$ cat src/rtl/encoder_8_to_3_buf.sv
// encoder_8_to_3_buf
//   Captures active-low 8-bit request vectors, priority-encodes each one
//   (highest active index wins) and buffers the active-low 3-bit codes in a
//   small FIFO for a downstream consumer.
//
// Handshake: a transfer on either side happens at a rising clk edge where
// valid and ready are both 1. in_ready depends only on registered state and
// enable_n. out_valid/code_n/gs_n depend only on registered state. Neither
// ready depends on the opposite side's valid/ready in the same cycle.
//
// Ports
//   clk        rising-edge clock
//   rst_n      asynchronous active-low reset
//   enable_n   active-low enable; 1 = capture nothing (draining continues)
//   req_n[7:0] active-low request lines
//   in_valid   req_n presented for capture
//   in_ready   block can capture this cycle
//   code_n[2:0] active-low index of head entry (3'b111 when empty)
//   gs_n       active-low group select; 0 while a head entry is presented
//   out_valid  head entry available
//   out_ready  consumer accepts head entry
//   ovf        sticky: a non-empty capture attempt was lost to a full buffer
//
// Parameter
//   DEPTH      number of buffered entries (power of two, 2..8)
module encoder_8_to_3_buf #(
  parameter int DEPTH = 2
) (
  input  logic       clk,
  input  logic       rst_n,
  input  logic       enable_n,
  input  logic [7:0] req_n,
  input  logic       in_valid,
  output logic       in_ready,
  output logic [2:0] code_n,
  output logic       gs_n,
  output logic       out_valid,
  input  logic       out_ready,
  output logic       ovf
);

  localparam int PW = (DEPTH > 1) ? $clog2(DEPTH) : 1;
  localparam int CW = PW + 1;
  localparam logic [CW-1:0] FULL_CNT = CW'(DEPTH);

  logic [2:0]    mem [DEPTH];
  logic [PW-1:0] wr_ptr;
  logic [PW-1:0] rd_ptr;
  logic [CW-1:0] count;
  logic          run;
  logic          ovf_q;
  logic          full;
  logic          any_req;
  logic          push;
  logic          pop;
  logic [2:0]    enc_code_n;

  // Priority encoder: later (higher) indices overwrite earlier ones, so the
  // highest active request wins. Stored code is the inverted index.
  always_comb begin
    enc_code_n = 3'b111;
    for (int i = 0; i < 8; i++) begin
      if (!req_n[i]) enc_code_n = ~3'(i);
    end
  end

  assign full     = (count == FULL_CNT);
  assign any_req  = (req_n != 8'hFF);

  // run holds in_ready low during reset and for the first edge after
  // release, so in_ready never combinationally depends on rst_n.
  assign in_ready = run & ~enable_n & ~full;

  // An all-ones vector is a legal capture but produces no entry.
  assign push      = in_valid & in_ready & any_req;
  assign out_valid = (count != '0);
  assign pop       = out_valid & out_ready;

  assign code_n = out_valid ? mem[rd_ptr] : 3'b111;
  assign gs_n   = ~out_valid;
  assign ovf    = ovf_q;

  always_ff @(posedge clk or negedge rst_n) begin
    if (!rst_n) begin
      run    <= 1'b0;
      wr_ptr <= '0;
      rd_ptr <= '0;
      count  <= '0;
      ovf_q  <= 1'b0;
    end else begin
      run <= 1'b1;

      // DEPTH is a power of two, so natural pointer overflow is the wrap.
      if (push) wr_ptr <= wr_ptr + 1'b1;
      if (pop)  rd_ptr <= rd_ptr + 1'b1;

      case ({push, pop})
        2'b10:   count <= count + 1'b1;
        2'b01:   count <= count - 1'b1;
        default: count <= count;
      endcase

      // A lost attempt is judged on the pre-edge occupancy: a pop at the
      // same edge does not make room for this cycle's request.
      if (!enable_n && in_valid && full && any_req) ovf_q <= 1'b1;
    end
  end

  // Storage needs no reset: entries are only visible while count > 0.
  always_ff @(posedge clk) begin
    if (push) mem[wr_ptr] <= enc_code_n;
  end

endmodule

$ cat config.mk
export PLATFORM = ihp-sg13g2
export DESIGN_NAME = encoder_8_to_3_buf
export DESIGN_NICKNAME = d
export VERILOG_FILES = /design/src/rtl/encoder_8_to_3_buf.sv
export SDC_FILE = /design/constraint.sdc
export NUM_CORES = 1
export LEC_CHECK = 0
export BUFFER_PORTS_ARGS = -buffer_cell sg13g2_buf_2
export CAP_MARGIN = 40
export CELL_PAD_IN_SITES_DETAIL_PLACEMENT = 2
export CELL_PAD_IN_SITES_GLOBAL_PLACEMENT = 2
export CORE_MARGIN = 20
export CORE_UTILIZATION = 30
export CTS_BUF_LIST = sg13g2_buf_2 sg13g2_buf_4 sg13g2_buf_8
export CTS_CLUSTER_SIZE = 4
export DETAILED_ROUTE_END_ITERATION = 10
export PLACE_DENSITY_LB_ADDON = 0.1
export SYNTH_ARGS = -nofsm -noshare
export SYNTH_HDL_FRONTEND = slang
export SYNTH_SLANG_ARGS = --single-unit
$ cat constraint.sdc
create_clock -name clk -period 1.3 [get_ports clk]
set_clock_uncertainty 0.2 [all_clocks]
set_input_delay 0.325 -clock clk [delete_from_list [all_inputs] [get_ports clk]]
set_output_delay 0.325 -clock clk [all_outputs]
set_load 0.01 [all_outputs]
Word-level counts from Yosys, hierarchy flattened
Memories as Yosys holds them, arrays and structs flattened.
Cells that the tools add are included.
{"block": "word_totals", "mem_bits_ro": 0, "latchBits": 0, "input_bits": 13, "memories": 1, "wordCells": 39, "ramBits": 6, "register_bits": 6}
{"name": "mem", "depth": 2, "width": 3, "rd": 1, "rd_clocked_by_memory_dff": 0, "write_ports": 1, "line_no": "46", "source": "logic [2:0] mem [DEPTH];"}
{"block": "op_classes", "shifts": 0, "n_reduce_logical": 6, "n_eq_ne": 4, "n_lt_le_gt_ge": 0, "addsub": 4, "div": 0, "mux": 11, "mul": 0, "n_bitwise": 8}
{"operator": "3-bit 2-to-1 mux", "n": 6}
{"operator": "8-bit != test (second input constant)", "n": 1}
{"operator": "1-bit bitwise AND", "n": 5}
{"operator": "2-bit equality test (second input constant)", "n": 2}
{"operator": "2-bit case mux with 2 select lines", "n": 1}
{"operator": "2-bit nonzero test", "n": 2}
{"operator": "1-bit logical AND", "n": 3}
{"operator": "1-bit 2-to-1 mux", "n": 3}
{"operator": "1-bit NOT", "n": 3}
{"operator": "1-bit adder (second input constant)", "n": 2}
{"operator": "2-bit by 1-bit adder with 2-bit output (second input constant)", "n": 1}
{"operator": "2-bit by 1-bit equality test with 1-bit output (second input constant)", "n": 1}
{"operator": "2-bit 2-to-1 mux", "n": 1}
{"operator": "2-bit by 1-bit subtractor with 2-bit output (second input constant)", "n": 1}
{"operator": "1-bit logical NOT", "n": 1}

Logic depth before layout (Yosys ltp)
Gate-level depths: netlist of the first run.
{"block": "depth", "ltp_word": 7, "depth_mapped": 5, "mapped_depth_nobuf": 5}

Worst setup path after synthesis of the first run
OpenSTA, ideal clock, no wires.
{"block": "synth_path", "kind": "input to register", "from": "input port enable_n", "to": "memory mem[1][1]", "arrival_ns": 0.869, "cell_stages": 5, "slack_ns": 0.113, "cell_sequence": "nor2b_2 > nand2_2 > inv_2 > nand4_1 > mux2_1"}
{"block": "synth_via", "elab_chain_cells": 7}
{"item": "start, declared", "line_no": "31", "source": "input logic enable_n,"}
{"item": "1-bit NOT", "line_no": "72", "source": "assign in_ready = run & ~enable_n & ~full;"}
{"item": "1-bit bitwise AND (2 in a row)", "line_no": "72"}
{"item": "net in_ready", "line_no": "34", "source": "output logic in_ready,"}
{"item": "1-bit bitwise AND (2 in a row)", "line_no": "75", "source": "assign push = in_valid & in_ready & any_req;"}
{"item": "1-bit 2-to-1 mux", "line_no": "111", "source": "if (push) mem[wr_ptr] <= enc_code_n;"}
{"item": "1-bit 2-to-1 mux (implied by the code)", "line_no": "111"}
{"item": "end, declared", "line_no": "46"}
The timed path passes the listed nets, and every way through them passes these cells.

Worst setup path in the final report of the first run
{"block": "layout_path", "from": "register run", "to": "output port in_ready"}
{"block": "layout_via", "elab_chain_cells": 2}
{"item": "start, declared", "line_no": "50", "source": "logic run;"}
{"item": "start signal, assigned", "line_no": "85", "source": "run <= 1'b0;"}
{"item": "start signal, assigned", "line_no": "91", "source": "run <= 1'b1;"}
{"item": "1-bit bitwise AND (2 in a row)", "line_no": "72"}
{"item": "end, declared", "line_no": "34"}
Every way passes these cells.

==> results of run 1 <==
[how the worst min path moves through the flow]
stage / slack (ps) / startpoint / to
2_1_floorplan: 80 / wr_ptr / wr_ptr
3_3_place_gp: 100 / ovf / ovf
3_5_place_dp: 100 / ovf / ovf
4_1_cts: 120 / ovf / ovf
5_1_grt: 130 / ovf / ovf
6_report: 120 / ovf / ovf
[state kept, by name, summed over array words and instances, names as in the netlist]
signal / cells
rd_ptr: 1
run: 1
mem: 6
ovf: 1
count: 2
wr_ptr: 1
[cell families after synthesis]
logic type | synth area share, %
AND/OR/NAND/NOR | 28.1
multiplexers | 9.22
other | 0.614
XOR/XNOR | 3.69
AO/OA/AOI/OAI | 5.53
flip-flops | 49.8
buffers and inverters | 3.07
[placed cells by master (no fill, tap or decap), drive strengths merged]
cell type and count:
a21oi 2, a22oi 1, and2 1, and3 1
and4 2, buf 27, dfrbpq 12, inv 5
mux2 6, nand2 7, nand2b 5, nand3 4
nand4 3, nor2 2, nor2b 3, nor3 3
o21ai 4, or2 3, tiehi 7, xnor2 2
xor2 1
[where the power goes]
group          internal [W]  switching [W]  total [W]
Sequential         0.000657      0.0000603   0.000717
Combinational      0.000129      0.0000833   0.000213
Clock             0.0000462      0.0000709   0.000117
[metal layers]
metal   routed length [um]  global-route usage (%)
Metal4                   2                       0
Metal5                   0                       0
Metal3                1150                    5.75
Metal2                1340                    8.00
[cells in the mapped netlist (3+ instances only)]
master	instances	share of area [%]
dfrbpq_1	12	50
inv_1	4	1.8
mux2_1	6	9.2
nand2_1	6	3.7
nand2b_1	4	3.1
nand3_1	4	3.1
nand4_1	3	2.8
o21ai_1	4	3.1
or2_1	3	2.3
[per-stage QoR]
stage	power (W)	std cells	setup slack [ps]	utilization, %
2_1_floorplan	0.000842	75	113	-
3_3_place_gp	0.000928	98	-5.35	40.4
3_5_place_dp	0.000940	98	-37.1	40.4
4_1_cts	0.00106	101	13.2	41.2
5_1_grt	0.00110	101	6.27	41.3
6_report	0.00105	101	62.8	41.3
[layout make-up]
| type | count | area (um^2) |
|---|---|---|
| fill | 239 | 2080 |
| clock buffer | 3 | 27.2 |
| tie | 7 | 50.8 |
| inverter | 5 | 29.0 |
| timing repair buffer | 24 | 210 |
| sequential | 12 | 593 |
| multi-input combinational | 50 | 552 |
==> impl_metrics.toml, run 1 <==
[finish]
final_cell_area_mm2 = 0.00146
drive_above_1_share_pct = 31.7
fin_nets = 116
synthToLayoutAreaGrowth_pct = 23.8
antenna-diode-count = 0

[timing]
slew_headroom_pct = 90.2
final-setup-viol-count = 0
drv_fanout = 0
rsz0062_at_grt = "false"
hold_violations = 0
max_freq_ghz = 0.808
period_share_pct = 95.2
tightest_slew_ps = 245
drv_slew = 0
fin_tns_setup_ps = 0
fin_crit_ps = 1240
whs_ps = 118

[die]
dieArea_mm2 = 0.0106
start_util_pct = 33.4
pin_count = 20
rows = 15
die_h_um = 103
n_tap_cell = 0
die_x_um = 103
core_area_mm2 = 0.00354

[clock_tree]
cts_setup_buffers = 0
cts_buffer_depth = 2
htreeDepth = 1
cts_sinks = 12
cts_tree = "built"
clockRootBuffer = "buf_2"
cts.clk_slew.worst_paths_ps = 70
post_cts_resized = 1
cts_buffers = 3
hold_buffers = 0
clk_latency_ps = 160

[routing]
totalWireLength_um = 2490
via_per_inst = 5.36
drtIter0Drc = 23
dr.pass1.iters = 3
wire_per_inst_um = 24.6
drc = 0
ant_nets = 0
via_count = 541

[logic_synthesis]
syn_inst = 69
ys_seq_area_share_pct = 49.8
synth_area_per_cell_um2 = 17.1
synth-seq-cells = 12
synth_area_mm2 = 0.00118
synth-main-ff-cell = "dfrbpq_1"
ys_types = 26
yosysWarnings = 1

[job]
drv_cap = 0

[global_route]
gr-total-overflow = 0
grt_max_degree = 8
grt_pass1_wl_um = 3870
grtUsageTotal_pct = 3.37
first_global_vias = 607
antenna_found_initial = 0

[worst_setup_path]
path_max_fanout = 3
critPathArrivalTime_ps = 710
worstReg2RegEnd = "mem[1][1]"
startpoint_type = "register"
cpPeakStageDelay_ps = 210
rr_startpoint = "run"
worst-path-stages = 4
ff2ff_path_depth = 5
ff2ff_setup_slack_ps = 90
cp_num_buf_inv = 2
startpoint = "run"
endpoint_kind = "primary output"
critPathCapture = "in_ready"
crit_type = "reg -> out"
critPathTopFamily = "flip-flops"
crit_slowest_cell = "dfrbpq_1"
worstPathRequired_ps = 770
crit_chain = "nor2b_2 -> nand2_2 -> inv_2 -> buf_2"

[power]
ir_drop_v = 0.00650
leakagePower_nw = 133
power.density_mw_per_mm2 = 716

[placed_design]
dpl_cell_area_mm2 = 0.00143
dpl.hpwl_um = 2130
numPortBuffers = 19
gp_congestion = 0.533

[min_path]
hp-class = "reg -> reg"
whs_path_depth = 1

[run_status]
status = "finished clean"
(Power assumes the default switching activity.)
==> run 2: changes to the inputs <==
BUFFER_PORTS_ARGS = not set   (was -buffer_cell sg13g2_buf_2)
CELL_PAD_IN_SITES_DETAIL_PLACEMENT = 1   (was 2)
CELL_PAD_IN_SITES_GLOBAL_PLACEMENT = 1   (was 2)
DONT_BUFFER_PORTS = 1   (was not set)
==> impl_metrics.toml, run 2 (same netlist as run 1, synthesis figures left out) <==
[power]
power.density_mw_per_mm2 = 779
p_seq_share_pct = 72.2
ir_drop_v = 0.00488
combPwrFrac_pct = 15.9
netSwitchingPower_w = 0.000193
power_w = 0.000990
leakagePower_nw = 138
p_int_w = 0.000796
p_sw_share_pct = 19.5
p_clk_share_pct = 12.0

[clock_tree]
cts_buffers = 3
cts_sinks = 12
cts_tree = "built"
clockRootBuffer = "buf_2"
cts.clk_slew.worst_paths_ps = 60
clk_latency_ps = 160
cts_buffer_depth = 2
htreeDepth = 1
hold_buffers = 0

[finish]
largest_registers = "mem (6), count (2)"
synthToLayoutAreaGrowth_pct = 7.53
final_cell_area_mm2 = 0.00127
antenna-diode-count = 0
fin_nets = 95
layout_commonest_cell = "dfrbpq_1"
final_core_util_pct = 35.9
fillCellCount = 258
drive_above_1_share_pct = 12.5
largest_register_ff_count = 6
top_register = "mem"
mostFrequentLayoutCells = "11 x dfrbpq_1, 7 x tiehi, 6 x mux2_1, 6 x nand2_1"

[die]
rows = 15
die_x_um = 103
pin_count = 20
dieArea_mm2 = 0.0106
die_h_um = 103
core_area_mm2 = 0.00354
start_util_pct = 33.4
n_tap_cell = 0

[worst_setup_path]
critPathTopFamily = "simple AND/OR/NAND/NOR gates"
crit_chain = "or2_2 -> nand3_1"
endpoint_kind = "primary output"
path_max_fanout = 6
startpoint_type = "register"
crit_type = "reg -> out"
critPathArrivalTime_ps = 690
worstPathRequired_ps = 770
crit_slowest_cell = "dfrbpq_1"
cp_num_buf_inv = 0
cpPeakStageDelay_ps = 240

[run_status]
status = "finished clean"

[routing]
via_count = 464
totalWireLength_um = 2090
wire_per_inst_um = 26.2
dr.pass1.iters = 4
metal2Wirelength_um = 963
drc = 0
dr_wl_metal3_um = 1100
drtIter0Drc = 14
ant_nets = 0
wl_metal4_um = 29
via_per_inst = 5.80

[global_route]
antenna_found_initial = 0
first_global_vias = 527
grt_pass1_wl_um = 3290
grtUsageTotal_pct = 2.96
gr-total-overflow = 0
grt_max_degree = 8

[timing]
period_share_pct = 93.8
rsz0062_at_grt = "false"
tightest_slew_ps = 245
hold_violations = 0
whs_ps = 54.8
drv_fanout = 0
max_freq_ghz = 0.820
slew_headroom_pct = 90.2
fin_crit_ps = 1220
final-setup-viol-count = 0
drv_slew = 0

[placed_design]
dpl.hpwl_um = 1760
dpl_cell_area_mm2 = 0.00124
gp_congestion = 0.559
numPortBuffers = 0

[job]
drv_cap = 0

[min_path]
hp-class = "in -> async"
## run 2: changes by cell type in the layout (fill, tap and decap cells not counted)
cell      before  now
dfrbpq_2       3    1
dfrbpq_1       9   11
buf_2         23    3
buf_1          4    3
## run 2: worst reg2reg max path, stage by stage (launching register included)
cell and delay (ps):
dfrbpq_1 200, nor2b_2 120, nand2_2 70, buf_1 90, nor3_2 180, mux2_1 200
## run 2: area by class of cell
type                    instances  area, um^2  area share (%)
repair buffers                  3        21.8            1.71
clock buffers                   3        27.2            2.14
multi-input cells              50         552            43.4
inverters                       5        29.0            2.29
tie cells                       7        50.8            4.00
flip-flops and latches         12         590            46.4
## run 2: path summary, 6_finish.rpt
kind                            from        end  slack, ps  cells past startpoint
min reg2reg                   wr_ptr     wr_ptr        120                      1
min                            rst_n        ovf         50                      0
min in group clk           out_ready     rd_ptr         70                      2
max reg2reg                      run  mem[0][1]        140                      5
max                         count[1]  code_n[1]         80                      2
max in group asynchronous      rst_n     wr_ptr        830                      0
## run 2: power by group through the flow
| stage | Clock, W | Sequential, W | Combinational, W |
|---|---|---|---|
| detailed placement | 0 | 0.000728 | 0.000160 |
| global placement | 0 | 0.000728 | 0.000158 |
| CTS | 0.000123 | 0.000718 | 0.000160 |
| finish | 0.000118 | 0.000714 | 0.000157 |
| floorplan | 0 | 0.000705 | 0.000138 |
| global route | 0.000137 | 0.000728 | 0.000176 |
## run 2: metrics by stage
| stage | setup WS, ps | cells | TNS, ps |
|---|---|---|---|
| floorplan | 113 | 75 | 0 |
| global placement | -18.1 | 77 | -53.0 |
| detailed placement | -36.1 | 77 | -116 |
| CTS | 0.223 | 80 | 0 |
| global route | 0.359 | 80 | 0 |
| finish | 80.8 | 80 | 0 |
## run 2: timing repair
action                     in CTS  in global routing
setup buffers                   0                  0
setup endpoints to repair       0                  4
gates resized for setup         0                  2
## run 2: layer usage
metal,track usage (%),part of all wire (%),up-vias
Metal5,0,0,-
Metal4,0,1.4,0
Metal3,5.41,53,5
Metal2,6.54,46,200
Metal1,-,-,259
==> run 3: changes to the inputs <==
ABC_AREA = 1   (was not set)
==> impl_metrics.toml, run 3 <==
[logic_synthesis]
ys_seq_area_share_pct = 49.0
synth-main-ff-cell = "dfrbpq_1"
ys_types = 21
synth-seq-cells = 12
synth_common_cells = "12 x dfrbpq_1, 12 x nand2_1, 7 x inv_1"
synth_area_per_cell_um2 = 16.7
yosysWarnings = 1
synth_top_cell_by_area = "dfrbpq_1"
ys_top_cells_by_area = "dfrbpq_1 49%, mux2_1 9.1%, nand2_1 7.3%, xnor2_1 4.8%, nand3_1 3.8%"
syn_inst = 72
netlist.area_leader.share_pct = 49.0
synth_area_mm2 = 0.00120

[clock_tree]
cts_tree = "built"
cts_buffers = 3
clockRootBuffer = "buf_2"
htreeDepth = 1
cts_buffer_depth = 2
cts_setup_buffers = 0
clk_latency_ps = 170
cts.clk_slew.worst_paths_ps = 70
cts_sinks = 12

[finish]
stdcell_count = 84
top_register = "mem"
largest_register_ff_count = 6
layout_commonest_cell = "nand2_1"
mostFrequentLayoutCells = "12 x nand2_1, 10 x dfrbpq_1, 7 x inv_1, 7 x tiehi, 6 x mux2_1"
final_core_util_pct = 34.4
synthToLayoutAreaGrowth_pct = 9.08
largest_registers = "mem (6), count (2)"
drive_above_1_share_pct = 21.4
fin_nets = 99
antenna-diode-count = 0

[power]
p_clk_share_pct = 9.7
ir_drop_v = 0.00249
leakagePower_nw = 152
netSwitchingPower_w = 0.000325
combPwrFrac_pct = 28.2
power.density_mw_per_mm2 = 947
p_seq_share_pct = 62.1
power_w = 0.00124
p_int_w = 0.000914
p_sw_share_pct = 26.2

[die]
core_area_mm2 = 0.00380
pin_count = 20
start_util_pct = 31.5
die_h_um = 103
rows = 16
n_tap_cell = 0
die_x_um = 103
dieArea_mm2 = 0.0107

[routing]
drc = 0
via_per_inst = 5.15
drtIter0Drc = 12
via_count = 433
wire_per_inst_um = 22.8
ant_nets = 0
totalWireLength_um = 1910
dr.pass1.iters = 3

[timing]
fin_tns_setup_ps = 0
hold_violations = 0
layout_setup_ws_ps = 101
slew_headroom_pct = 94.7
final-setup-viol-count = 0
max_freq_ghz = 0.834
drv_slew = 0
fin_crit_ps = 1200
tightest_slew_ps = 133
period_share_pct = 92.3
rsz0062_at_grt = "false"
drv_fanout = 0

[global_route]
antenna_found_initial = 0
grt_pass1_wl_um = 3120
grt_max_degree = 8
gr-total-overflow = 0
grtUsageTotal_pct = 2.79
first_global_vias = 496

[run_status]
status = "finished clean"

[worst_setup_path]
crit_type = "reg -> out"
critPathArrivalTime_ps = 670
startpoint_type = "register"
endpoint_kind = "primary output"
worstPathRequired_ps = 770
path_max_fanout = 4

[placed_design]
numPortBuffers = 0
preCtsSetupSlack_ps = 31.8
dpl.hpwl_um = 1690
gp_congestion = 0.514
dp_cells = 81

[job]
drv_cap = 0

[min_path]
hp-class = "in -> async"
## run 3: cell count changes in the layout (fill, tap and decap cells not counted), moves of 2 or more
cell      change
nand2b_1      -3
nor2b_2       +2
nand2_1       +6
inv_1         +3
nor3_1        -2
o21ai_1       -3
nand4_1       -2
xnor2_1       +2
and4_1        -2
nand2_2       +3
nor2_2        +3
or2_1         -2
## run 3: path summary, 6_finish.rpt
| kind | start | endpoint | slack (ps) | depth (start not counted) |
|---|---|---|---|---|
| max in group asynchronous | rst_n | run | 840 | 0 |
| worst max-delay path | count[0] | code_n[1] | 100 | 3 |
| worst min register to register | wr_ptr | wr_ptr | 120 | 1 |
| min in group clk | enable_n | ovf | 90 | 3 |
| worst min-delay path | rst_n | rd_ptr | 40 | 0 |
| worst max register to register | count[0] | mem[1][0] | 140 | 6 |
## run 3: stage by stage
stage                     area [um^2]  hold WS (ps)
after floorplan                  1240          80.1
after global placement           1270          98.0
after detailed placement         1270           101
after CTS                        1300          39.9
after global routing             1310          26.8
final                            1310          44.7
## run 3: timing repair
item,CTS,global route
pin swaps,0,1
hold buffers,0,0
endpoints found under the hold margin,0,0
setup endpoints to repair,3,6
resized for setup,1,2
## run 3: kinds of logic (layout without fill, tap and decap cells)
kind of cell | Yosys count | after routing | synth area share, %
flip-flops | 12 | 12 | 49.0
AO/OA/AOI/OAI | 4 | 4 | 3.48
other | 1 | 7 | 0.605
AND/OR/NAND/NOR | 35 | 35 | 26.5
buffers and inverters | 9 | 15 | 5.30
multiplexers | 6 | 6 | 9.08
XOR/XNOR | 5 | 5 | 6.05
## run 3: power by group through the flow
| stage | clock network, W | logic (W) | registers [W] |
|---|---|---|---|
| after global placement | 0 | 0.000359 | 0.000776 |
| final | 0.000120 | 0.000349 | 0.000770 |
| after detailed placement | 0 | 0.000358 | 0.000777 |
| after global routing | 0.000138 | 0.000402 | 0.000788 |
| after floorplan | 0 | 0.000280 | 0.000756 |
| after CTS | 0.000125 | 0.000362 | 0.000770 |
## run 3: layout make-up
type / instances / area, um^2
inverter: 8 / 49.0
tie: 7 / 50.8
clock buffer: 3 / 27.2
sequential: 12 / 591
timing repair buffer: 4 / 45.4
multi-input combinational: 50 / 544
fill: 281 / 2490
## run 3: metal layers
layer   GRT usage, %  part of all wire, %  vias up  routed length (um)
Metal1             -                    -      255                   -
Metal2          6.25                   47      178                 907
Metal3          5.06                   53        0                1010
Metal4             0                    0        0                   0
Metal5             0                    0        -                   0
## run 3: critical path, stage by stage (launching register included)
cell and delay [ps]:
dfrbpq_2 230, nor2_2 60, inv_1 70, nand3_1 140
